==> config.mk <==
export PLATFORM = asap7
export DESIGN_NAME = proc_in_fifo_flat
export DESIGN_NICKNAME = d
export VERILOG_FILES = /design/src/rtl/proc_io_pkg.sv /design/src/rtl/proc_in_fifo_if.sv /design/src/rtl/proc_in_fifo_mem.sv /design/src/rtl/proc_in_fifo.sv /design/src/flat_wrapper.sv
export SDC_FILE = /design/constraint.sdc
export NUM_CORES = 1
export LEC_CHECK = 0
export BUFFER_PORTS_ARGS = -buffer_cell BUFx2_ASAP7_75t_R
export CORE_MARGIN = 1
export CORE_UTILIZATION = 61
export CORNER = TC
export CTS_CLUSTER_SIZE = 25
export DETAILED_ROUTE_END_ITERATION = 10
export GPL_TIMING_DRIVEN = 0
export PLACE_DENSITY = 0.89
export SYNTH_ARGS = -nofsm -noshare
export SYNTH_HDL_FRONTEND = slang
export SYNTH_SLANG_ARGS = --single-unit
==> constraint.sdc <==
# times in ps, capacitances in fF
create_clock -name clk -period 530 [get_ports clk]
set_clock_uncertainty 10 [all_clocks]
set_input_delay 26.5 -clock clk [delete_from_list [all_inputs] [get_ports clk]]
set_output_delay 26.5 -clock clk [all_outputs]
set_load 1 [all_outputs]
==> src/rtl/proc_io_pkg.sv <==
// proc_io_pkg: sample type and processor port-map constants
// shared by the processor input-side buffer.
package proc_io_pkg;

  localparam int PROC_DW = 32;

  typedef logic signed [PROC_DW-1:0] sample_t;

  // processor port map
  localparam int       PROC_IN_PORT     = 0;
  localparam int       PROC_REQ_IN_BIT  = 0;
  localparam int       PROC_OUT_PORT    = 1;
  localparam int       PROC_OUT_EN_VAL  = 2;

endpackage

==> src/rtl/proc_in_fifo_if.sv <==
// proc_in_fifo_if: valid/ready sample stream from the
// acquisition side into the processor input buffer.
interface proc_in_fifo_if
  #(parameter int DW = proc_io_pkg::PROC_DW)
  ();

  logic signed [DW-1:0] s_data;
  logic                 s_valid;
  logic                 s_ready;

  modport master (
    output s_data,
    output s_valid,
    input  s_ready
  );

  modport slave (
    input  s_data,
    input  s_valid,
    output s_ready
  );

endinterface

==> src/rtl/proc_in_fifo_mem.sv <==
// proc_in_fifo_mem: DEPTH x DW simple dual-port storage,
// synchronous write, asynchronous read of the head entry.
module proc_in_fifo_mem
  #(parameter int DW    = 32,
    parameter int DEPTH = 16,
    parameter int AW    = $clog2(DEPTH))
  (
    input  logic          clk,
    input  logic          we,
    input  logic [AW-1:0] waddr,
    input  logic [DW-1:0] wdata,
    input  logic [AW-1:0] raddr,
    output logic [DW-1:0] rdata
  );

  logic [DW-1:0] mem [DEPTH];

  always_ff @(posedge clk) begin
    if (we) mem[waddr] <= wdata;
  end

  assign rdata = mem[raddr];

endmodule

==> src/rtl/proc_in_fifo.sv <==
// proc_in_fifo: FWFT input buffer feeding processor port 0.
// PROC_IN_FIFO_STATS_EN adds pop / empty-read counters.
module proc_in_fifo
  import proc_io_pkg::*;
  #(parameter int DW        = PROC_DW,
    parameter int DEPTH     = 16,
    parameter int AFULL_LVL = 12)
  (
    input  logic                         clk,
    input  logic                         rst,
    proc_in_fifo_if.slave                s,
    input  logic                         proc_req_in,
    output logic signed [DW-1:0]         proc_io_in,
    output logic [$clog2(DEPTH):0]       level,
    output logic                         afull,
    output logic                         underflow,
    input  logic                         clr_flags
`ifdef PROC_IN_FIFO_STATS_EN
    ,
    output logic [31:0]                  rd_cnt,
    output logic [15:0]                  uf_cnt
`endif
  );

  localparam int AW = $clog2(DEPTH);
  localparam int LW = AW + 1;

  logic [AW-1:0] wptr;
  logic [AW-1:0] rptr;
  logic [LW-1:0] level_nxt;
  logic [DW-1:0] head;
  logic [DW-1:0] last_q;
  logic          full;
  logic          empty;
  logic          push;
  logic          pop;
  logic          rd_empty;

  assign full     = (level == LW'(DEPTH));
  assign empty    = (level == '0);
  assign s.s_ready = !full && !rst;
  assign push     = s.s_valid && s.s_ready;
  assign pop      = proc_req_in && !empty;
  assign rd_empty = proc_req_in && empty;

  // empty reads hold the last delivered sample
  assign proc_io_in = empty ? last_q : head;

  proc_in_fifo_mem #(.DW(DW), .DEPTH(DEPTH)) u_mem (
    .clk   (clk),
    .we    (push),
    .waddr (wptr),
    .wdata (s.s_data),
    .raddr (rptr),
    .rdata (head)
  );

  always_comb begin
    level_nxt = level;
    unique case ({push, pop})
      2'b10:   level_nxt = level + LW'(1);
      2'b01:   level_nxt = level - LW'(1);
      default: level_nxt = level;
    endcase
  end

  always_ff @(posedge clk) begin
    if (rst) begin
      wptr      <= '0;
      rptr      <= '0;
      level     <= '0;
      afull     <= 1'b0;
      last_q    <= '0;
      underflow <= 1'b0;
    end else begin
      if (push) wptr <= wptr + AW'(1);
      if (pop) begin
        rptr   <= rptr + AW'(1);
        last_q <= head;
      end
      level <= level_nxt;
      afull <= (level_nxt >= LW'(AFULL_LVL));
      if (clr_flags)     underflow <= 1'b0;
      else if (rd_empty) underflow <= 1'b1;
    end
  end

`ifdef PROC_IN_FIFO_STATS_EN
  always_ff @(posedge clk) begin
    if (rst || clr_flags) begin
      rd_cnt <= '0;
      uf_cnt <= '0;
    end else begin
      if (pop) rd_cnt <= rd_cnt + 32'd1;
      if (rd_empty && uf_cnt != 16'hFFFF)
        uf_cnt <= uf_cnt + 16'd1;
    end
  end
`endif

endmodule

==> src/flat_wrapper.sv <==
// flat-port wrapper written by rule: the top's interface ports become plain ports
module proc_in_fifo_flat import proc_io_pkg::*;
#(parameter int DW        = PROC_DW,
    parameter int DEPTH     = 16,
    parameter int AFULL_LVL = 12)
  (clk, rst, proc_req_in, proc_io_in, level, afull, underflow, clr_flags, s_s_data, s_s_valid, s_s_ready);
  proc_in_fifo_if #(.DW(DW)) s_i ();
  input  logic clk;
  input  logic rst;
  input  logic proc_req_in;
  output logic signed [DW-1:0] proc_io_in;
  output logic [$clog2(DEPTH):0] level;
  output logic afull;
  output logic underflow;
  input  logic clr_flags;
  input wire logic [$bits(s_i.s_data)-1:0] s_s_data;
  input wire logic [$bits(s_i.s_valid)-1:0] s_s_valid;
  output wire logic [$bits(s_i.s_ready)-1:0] s_s_ready;
  assign s_i.s_data = s_s_data;
  assign s_i.s_valid = s_s_valid;
  assign s_s_ready = s_i.s_ready;
  proc_in_fifo #(.DW(DW), .DEPTH(DEPTH), .AFULL_LVL(AFULL_LVL)) u_core (.clk(clk), .rst(rst), .s(s_i), .proc_req_in(proc_req_in), .proc_io_in(proc_io_in), .level(level), .afull(afull), .underflow(underflow), .clr_flags(clr_flags));
endmodule
==> run summary, run 1 <==
outcome: finished clean
Syn Area/Cell: 0.128 µm²
final global-route overflow total: 0
die height: 27.2 µm
Leak: 425 nW
number of H-tree levels: 1
Crit path arrival time: 479 ps
drt wl/cell: 2.68 µm
root buf cell: BUFx8
Initial DRC Count: 731
Async S/R FF share, synth: 0%
clk slew on worst S/H paths: 20 ps
Post-Synthesis Cells: 3026
yosys warns: 1
pwr dens: 10400 nW/µm²
post-synthesis cell area: 388 µm²
Peak VDD IR: 0.00528 V
number of global-route vias before repair: 25500
commonest non-fill, non-tap cell in the layout: DFFHQNx1
crit share post-route: 97.3%
Worst Tran Pin Value: 135 ps
clk buf depth: 3
Post-Place Setup Slack: 112 ps
critical path capture point type: output pin
CTS tree: built
worst setup path class: flip-flop to output pin
Die ar.: 740 µm²
main flop type after synthesis: DFFHQNx1
hpwl dp: 7110 µm
share of layout cells above drive strength 1: 35.5%
Yosys reg bits: 563
Mapped Nets: 3064
drt total wl: 9530 µm
Initial Utilization: 61.4%
GRT Util Overall: 15.2%
fmax: 1940 MHz
site row count: 93
Final GP Congestion: 0.632
Hold WC Path Type: input pin to flip-flop
Via Count: 28300
total CTS buffers: 29
ANT cells: 0
DRT Pass-1 Iters: 4
most frequent cells in the layout: DFFHQNx1 (563), NOR2x1 (515), BUFx2 (420)
Placed Cells incl. Taps: 3335
Setup Total Neg Slack: 0 ps
Hold Violations, Final: 0
Netlist cell types: 33
Clock Latency Late Sink: 105 ps
crit-path max FO: 10
startpoint types: flip-flop
DRC Markers: 0
quantity of I/O buffers inserted on ports: 76
first-pass GRT wire length: 14100 µm
Die Span X: 27.2 µm
Max transition margin: 57.9%
Final setup violation count: 0
Max Transition Viols Final: 0
post-route ant nets: 0
Final Critical Period: 516 ps
Syn-to-layout area delta: 9.67%
Post-Layout Cell Count: 3558
largest net degree at the start of global routing: 26
Max Cap Viol: 0
Setup Fix Bufs, Post-CTS: 0
nets: 3341
part of the Yosys area used for sequential elements: 42.3%
CTS sink count: 563
core footprint: 632 µm²
final core utilization: 67.3%
RSZ-0062 raised after global routing: false
drt via density: 7.95
worst hold slack: 2.14 ps
I/O pin count: 77
final setup margin: 14.1 ps
# fillers: 2934
CP required: 494 ps
[routing by layer]
metal	global-route usage, %	vias to the layer above	wire length, µm
M7	0.114	-	8
M6	0	2	8
M5	2.29	12	199
M4	4.09	198	1500
M3	32.1	2376	4700
M2	35.1	15100	3110
M1	-	10500	-
[registers in the layout (all words and copies together), names as in the netlist, named ones only]
name              flops
u_core.afull          1
u_core.last_q        32
u_core.level          5
u_core.rptr           4
u_core.u_mem.mem    512
u_core.underflow      1
u_core.wptr           4
[critical path: stages, from the launching register on]
cell,delay (ps)
DFFHQNx1,51
BUFx2,35
BUFx3,35
BUFx3,40
BUFx2,52
NAND2x1,14
OA211x2,41
OA21x2,25
AO21x1,26
OA21x2,27
BUFx2,19
[Yosys cell counts, types with 2 or more instances]
| cell | instances | area (µm²) |
|---|---|---|
| AND5x1 | 3 | 0.350 |
| AO32x1 | 3 | 0.350 |
| AND3x1 | 21 | 1.84 |
| OA211x2 | 258 | 30.1 |
| AOI21x1 | 2 | 0.233 |
| BUFx3 | 40 | 3.50 |
| BUFx6f | 29 | 4.23 |
| INVx1 | 225 | 9.84 |
| DFFHQNx1 | 563 | 164 |
| XNOR2x1 | 2 | 0.350 |
| XNOR2x2 | 2 | 0.321 |
| NOR2x1 | 515 | 45.1 |
| AND4x1 | 5 | 0.510 |
| XOR2x2 | 2 | 0.321 |
| OR3x1 | 79 | 6.91 |
| NAND2x1 | 268 | 23.4 |
| BUFx2 | 171 | 12.5 |
| NOR2x2 | 2 | 0.292 |
| OAI21x1 | 58 | 6.77 |
| BUFx4f | 6 | 0.700 |
| OA21x2 | 66 | 6.74 |
| AO21x2 | 205 | 20.9 |
| AO21x1 | 397 | 34.7 |
| BUFx12f | 23 | 6.04 |
| AND2x2 | 73 | 6.39 |
[final timing paths]
| path | startpoint | cells after the start | slack (ps) | end |
|---|---|---|---|---|
| min reg2reg | u_core.rptr[1]$_SDFFE_PP0P_ | 2 | 58 | flip-flop |
| min | s_s_data[15] | 5 | 2 | u_core.u_mem.mem[14][15]$_DFFE_PP_ |
| max reg2reg | u_core.level[2]$_SDFF_PP0_ | 10 | 109 | u_core.afull$_SDFF_PP0_ |
| max | flip-flop | 10 | 14 | proc_io_in[21] |
[repair_timing]
item,4_1_cts,5_1_grt
hold buffers,170,0
gates resized for setup,1,1
endpoints found under the hold margin,522,0
setup endpoints to repair,1,13
[final cells by class]
cell class | count | area, µm² | area share [%]
plain buffers | 269 | 26.9 | 6.33
clock buffers | 43 | 11.8 | 2.77
clock inverters | 10 | 0.962 | 0.226
inverters | 226 | 9.93 | 2.34
multi-input cells | 1968 | 187 | 43.9
flip-flops and latches | 563 | 164 | 38.6
well taps | 233 | 6.79 | 1.60
repair buffers | 246 | 17.9 | 4.22
[logic make-up (layout without fill, tap and decap cells)]
family / Yosys count / in the layout / synth area share (%)
DFF: 563 / 563 / 42.3
AOI/OAI and AO/OA: 992 / 992 / 25.9
adders and majority gates: 1 / 1 / 0.0527
xor gates and xnor gates: 6 / 6 / 0.256
buffers and inverters: 495 / 794 / 9.50
and+or+nand+nor: 969 / 969 / 21.9
[stage by stage]
| step | power (mW) | instance area (µm²) |
|---|---|---|
| after floorplan | 3.10 | 388 |
| after global placement | 3.46 | 400 |
| after detailed placement | 3.49 | 400 |
| after CTS | 4.39 | 425 |
| after global routing | 4.51 | 425 |
| final | 4.41 | 425 |
[power by group]
group / internal [mW] / switching, mW / leakage (nW)
registers: 1.56 / 0.136 / 123
clock network: 0.479 / 0.444 / 19.5
logic: 0.891 / 0.902 / 283
Power figures use the tool's default switching activity.
==> run 2: changes to the inputs <==
CORE_ASPECT_RATIO = 0.5   (was default)
CORE_UTILIZATION = 57   (was 61)
PLACE_DENSITY = 0.85   (was 0.89)
==> run summary, run 2 (synthesized netlist as in run 1, its figures left out) <==
outcome: finished clean
fmax: 1910 MHz (-1.5%)
Flop pwr share: 39.3% (+0.9 points)
Final Critical Period: 524 ps (+7.72 ps)
Post-Place Setup Slack: 103 ps (-8.72 ps)
critical path capture point type: output pin
largest net degree at the start of global routing: 26 (unchanged)
Max transition margin: 64.6% (+6.7 points)
Combinational Power Share: 42.1% (+1.5 points)
startpoint types: flip-flop
area of the multi-input gates: 187 µm² (unchanged)
Initial DRC Count: 807 (+10%)
Syn-to-layout area delta: 8.28%
number of global-route vias before repair: 25000 (-2.1%)
biggest regs: u_core.u_mem.mem: 512 flops, u_core.last_q: 32 flops, u_core.level: 5 flops
site row count: 68 (-27%)
cell at the slowest stage of the critical path: DFFHQNx1
Max Cap Viol: 0 (unchanged)
post-route ant nets: 0 (unchanged)
Setup Total Neg Slack: 0 ps (unchanged)
final setup margin: 6.35 ps (-7.72 ps)
total CTS buffers: 27 (-6.9%)
commonest non-fill, non-tap cell in the layout: DFFHQNx1
part of the power in the clock network: 18.5% (-2.4 points)
first-pass GRT wire length: 14600 µm (+3.4%)
ANT cells: 0 (unchanged)
Via Count: 28600 (+1.0%)
clk buf depth: 3 (unchanged)
Die Span X: 38.9 µm (+43%)
Psw: 1.48 mW (about the same)
DRC Markers: 0 (unchanged)
Clock Latency Late Sink: 107 ps (+2 ps)
# fillers: 3234 (+10%)
most frequent CP cell: BUFx2
CP required: 494 ps (about the same)
delay-heaviest family, CP: buffers and inverters
pwr dens: 10300 nW/µm² (-1.1%)
Final GP Congestion: 0.629 (-0.60%)
max reg flops: 512 (unchanged)
DP Area: 398 µm² (-0.45%)
core footprint: 676 µm² (+7.0%)
drt total wl: 10100 µm (+6.2%)
GRT Util Overall: 14.9% (-0.25 points)
Final setup violation count: 0 (unchanged)
finished layout cell area: 420 µm² (-1.3%)
clk slew on worst S/H paths: 24 ps (+4 ps)
Leak: 420 nW (-1.1%)
Crit path arrival time: 487 ps (+8 ps)
CTS tree: built
Worst Tran Pin Value: 113 ps (-21.5 ps)
critical path, cell by cell: BUFx2, BUFx3, BUFx3, BUFx2, NAND2x1, OA211x2, OA21x2, AO21x1, OA21x2, BUFx2
internal power: 2.83 mW (-3.5%)
crit share post-route: 98.8% (+1.5 points)
final global-route overflow total: 0 (unchanged)
drt via density: 8.22 (+3.5%)
RSZ-0062 raised after global routing: false
Hold Violations, Final: 0 (unchanged)
nets: 3328 (-0.39%)
quantity of I/O buffers inserted on ports: 76 (unchanged)
Peak VDD IR: 0.00575 V (+8.9%)
hpwl dp: 7290 µm (+2.6%)
crit-path max FO: 10 (unchanged)
CTS sink count: 563 (unchanged)
DRT Pass-1 Iters: 4 (unchanged)
Reg area: 164 µm² (about the same)
number of H-tree levels: 1 (unchanged)
Hold WC Path Type: input pin to flip-flop
share of layout cells above drive strength 1: 35.1% (-0.42 points)
Power Total: 4.31 mW (-2.3%)
drt wl/cell: 2.91 µm (+8.8%)
switch share: 34.4% (+0.77 points)
Die ar.: 795 µm² (+7.4%)
Initial Utilization: 57.3% (-4.0 points)
CP Buf/Inv Count: 5 (unchanged)
most frequent cells in the layout: DFFHQNx1 (562), NOR2x1 (515), BUFx2 (406)
final core utilization: 62.1% (-5.2 points)
register with the most flip-flops: u_core.u_mem.mem
I/O pin count: 77 (unchanged)
crit-path max cell delay: 51 ps (about the same)
worst setup path class: flip-flop to output pin
die height: 20.4 µm (-25%)
Max Transition Viols Final: 0 (unchanged)
root buf cell: BUFx8
run 2: cell count changes in the layout (fill, tap and decap cells not counted):
| cell | delta |
|---|---|
| DFFHQNx2 | +1 |
| BUFx10 | -3 |
| BUFx16f | -2 |
| BUFx3 | +3 |
| BUFx4f | +4 |
| DFFHQNx1 | -1 |
| INVx8 | -1 |
| INVx3 | -4 |
| BUFx2 | -14 |
| BUFx24 | -3 |
| INVx5 | -3 |
run 2: power groups by stage:
stage | combinational [mW] | sequential [mW] | clock (mW)
2_1_floorplan | 1.37 | 1.73 | 0
3_3_place_gp | 1.75 | 1.74 | 0
3_5_place_dp | 1.76 | 1.74 | 0
4_1_cts | 1.79 | 1.70 | 0.789
5_1_grt | 1.87 | 1.70 | 0.823
6_report | 1.81 | 1.70 | 0.798
run 2: metal layers:
layer | GRT usage [%] | wire length (µm)
M2 | 37.1 | 3430
M3 | 27.0 | 4270
M4 | 7.69 | 2240
M5 | 1.35 | 150
M6 | 0.232 | 24
M7 | 0 | 0
run 2: worst paths after layout:
check,cells past startpoint,end,slack (ps),startpoint
hold / removal,5,u_core.u_mem.mem[13][28]$_DFFE_PP_,1,s_s_data[28]
hold reg to reg,2,flip-flop,58,u_core.rptr[3]$_SDFFE_PP0P_
setup reg to reg,10,u_core.afull$_SDFF_PP0_,116,u_core.level[2]$_SDFF_PP0_
setup / recovery,10,proc_io_in[21],6,flip-flop
run 2: metrics by stage:
stage                     std cells  hold slack (ps)
after global routing           3473            0.299
after CTS                      3473            0.547
final                          3473            0.951
after floorplan                3026             23.6
after detailed placement       3273             40.6
after global placement         3273             40.1
run 2: tightest hold or removal path, stage by stage:
cell and delay, ps:
BUFx2 15, BUFx2 17, BUFx2 21, BUFx2 29, AO21x1 25
run 2: repair_timing:
action / 4_1_cts / 5_1_grt
setup buffers: 0 / 0
gates resized for setup: 2 / 6
setup endpoints to repair: 19 / 13
hold buffers: 159 / 0
endpoints found under the hold margin: 523 / 0
run 2: area by class of cell:
class,instances,area share (%)
plain buffers,269,6.44
multi-input cells,1968,44.5
well taps,171,1.19
clock inverters,2,0.0521
clock buffers,39,2.29
flip-flops and latches,563,39.1
inverters,226,2.37
repair buffers,235,4.08
==> run 3: changes to the inputs <==
SETUP_SLACK_MARGIN = 30.0   (was default)
==> run summary, run 3 (synthesized netlist as in run 1, its figures left out) <==
Peak VDD IR: 0.00612 V (+6.4%)
part of the power in the clock network: 18.4% (about the same)
CTS sink count: 563 (unchanged)
Placed Cells incl. Taps: 3273 (unchanged)
drt wl/cell: 2.92 µm (+0.15%)
Max transition margin: 64.7% (about the same)
Die ar.: 795 µm² (unchanged)
ANT cells: 0 (unchanged)
Hold WC Path Type: input pin to flip-flop
post-route ant nets: 0 (unchanged)
quantity of I/O buffers inserted on ports: 76 (unchanged)
Hold Violations, Final: 0 (unchanged)
max reg flops: 512 (unchanged)
Flop pwr share: 39.1% (-0.2 points)
GRT Util Overall: 14.9% (about the same)
DRT Pass-1 Iters: 4 (unchanged)
R2R depth: 10 (unchanged)
Leak: 424 nW (+0.79%)
startpoint types: flip-flop
I/O pin count: 77 (unchanged)
first-pass GRT wire length: 14600 µm (about the same)
number of H-tree levels: 1 (unchanged)
site row count: 68 (unchanged)
final global-route overflow total: 0 (unchanged)
critical path capture point type: output pin
drt total wl: 10100 µm (+0.21%)
fmax: 2020 MHz (+5.8%)
worst setup path class: flip-flop to output pin
drt via density: 8.25 (+0.34%)
register with the most flip-flops: u_core.u_mem.mem
largest net degree at the start of global routing: 26 (unchanged)
Clock Latency Late Sink: 106 ps (about the same)
Final GP Congestion: 0.629 (unchanged)
Initial DRC Count: 823 (+2.0%)
nets: 3330 (+0.060%)
cell at the slowest stage of the critical path: DFFHQNx2
outcome: finished clean
clk buf depth: 3 (unchanged)
biggest regs: u_core.u_mem.mem: 512 flops, u_core.last_q: 32 flops, u_core.level: 5 flops
most frequent cells in the layout: DFFHQNx1 (562), NOR2x1 (515), AO21x1 (397)
Worst Hold Endpoint: u_core.u_mem.mem[3][31]$_DFFE_PP_
# fillers: 3225 (-0.28%)
FF-to-FF setup slack: 115 ps (about the same)
CP required: 494 ps (about the same)
critical path, cell by cell: BUFx4f, BUFx2, BUFx4f, OR3x1, AND3x1, AO21x1, OA21x2, BUFx2
number of global-route vias before repair: 25000 (unchanged)
Max Transition Viols Final: 0 (unchanged)
root buf cell: BUFx8
DRC Markers: 0 (unchanged)
HP Start: s_s_data[31]
Post-Layout Cell Count: 3475 (+0.058%)
Via Count: 28700 (+0.40%)
switch share: 34.3% (-0.10 points)
Max Cap Viol: 0 (unchanged)
RSZ-0062 raised after global routing: true
core footprint: 676 µm² (unchanged)
Worst Tran Pin Value: 113 ps (-0.0827 ps)
clk slew on worst S/H paths: 20 ps (-4 ps)
delay-heaviest family, CP: buffers and inverters
Reg area: 164 µm² (unchanged)
area of the multi-input gates: 187 µm² (unchanged)
commonest non-fill, non-tap cell in the layout: DFFHQNx1
internal power: 2.85 mW (+0.67%)
Crit path arrival time: 458 ps (-29 ps)
Final Critical Period: 495 ps (-28.8 ps)
total CTS buffers: 27 (unchanged)
Die Span X: 38.9 µm (unchanged)
reg2reg start: u_core.level[2]$_SDFF_PP0_
Initial Utilization: 57.3% (unchanged)
pwr dens: 10300 nW/µm² (+0.25%)
Syn-to-layout area delta: 8.57%
Critical R2R Capture: u_core.afull$_SDFF_PP0_
Final setup violation count: 0 (unchanged)
die height: 20.4 µm (unchanged)
hpwl dp: 7290 µm (unchanged)
CTS tree: built
share of layout cells above drive strength 1: 35.2% (+0.039 points)
hold depth: 5 (unchanged)
Combinational Power Share: 42.4% (+0.3 points)
crit-path max FO: 10 (unchanged)
crit-path max cell delay: 82 ps (+31 ps)
Psw: 1.48 mW (+0.22%)
Setup Total Neg Slack: 0 ps (unchanged)
CP Buf/Inv Count: 4 (-1)
crit share post-route: 93.4% (-5.4 points)
run 3: cell count changes in the layout (fill, tap and decap cells not counted), sizes merged:
cell,before,now
BUF,543,545
run 3: cell type report:
class / instances / share of cell area, %
Multi-Input combinational cell: 1968 / 44.4
Sequential cell: 563 / 39.0
Buffer: 269 / 6.64
Timing Repair Buffer: 237 / 4.11
Inverter: 226 / 2.37
Clock buffer: 39 / 2.29
Tap cell: 171 / 1.18
Clock inverter: 2 / 0.0520
run 3: routing by layer:
layer  track usage, %  up-vias  wire length, µm
M4               7.69      228             2240
M5               1.36       20              162
M2               37.1    15300             3430
M3               26.9     2634             4280
M7                  0        -                0
M1                  -    10500                -
M6              0.232        0               29
run 3: worst max path at each step:
| stage | from | to | slack (ps) | cells after the start |
|---|---|---|---|---|
| 6_report | flip-flop | proc_io_in[14] | 35 | 8 |
| 3_3_place_gp | flip-flop | proc_io_in[30] | 103 | 8 |
| 5_1_grt | flip-flop | proc_io_in[4] | 28 | 9 |
| 2_1_floorplan | u_core.level[2]$_SDFF_PP0_ | u_core.afull$_SDFF_PP0_ | 153 | 10 |
| 4_1_cts | flip-flop | proc_io_in[30] | 29 | 8 |
| 3_5_place_dp | flip-flop | proc_io_in[30] | 103 | 8 |
run 3: repair_timing:
item,in CTS,in global routing
gates resized for setup,23,38
endpoints found under the setup margin,32,32
pin swaps,0,0
hold buffers,159,0
endpoints found under the hold margin,523,0
setup buffers,0,2
run 3: power groups by stage:
| stage | sequential (mW) | combinational [mW] | clock, mW |
|---|---|---|---|
| 6_report | 1.70 | 1.84 | 0.798 |
| 2_1_floorplan | 1.73 | 1.37 | 0 |
| 4_1_cts | 1.70 | 1.80 | 0.789 |
| 3_3_place_gp | 1.74 | 1.75 | 0 |
| 3_5_place_dp | 1.74 | 1.76 | 0 |
| 5_1_grt | 1.70 | 1.90 | 0.823 |
run 3: metrics by stage:
stage | hold WS [ps] | total power, mW | utilization, % | worst slack, ps | area [µm²]
finish | 1.49 | 4.33 | 62.2 | 35.1 | 421
global route | 0.299 | 4.42 | 62.2 | 27.9 | 421
CTS | 0.547 | 4.28 | 62.1 | 29.3 | 420
detailed placement | 40.6 | 3.50 | 58.9 | 103 | 398
global placement | 40.1 | 3.48 | 58.9 | 103 | 398
floorplan | 23.6 | 3.10 | - | 153 | 388
run 3: worst min-delay path, delay by kind of cell:
| family | cells | cell delay [ps] |
|---|---|---|
| buffers and inverters | 4 | 75 |
| AO/OA/AOI/OAI | 1 | 24 |
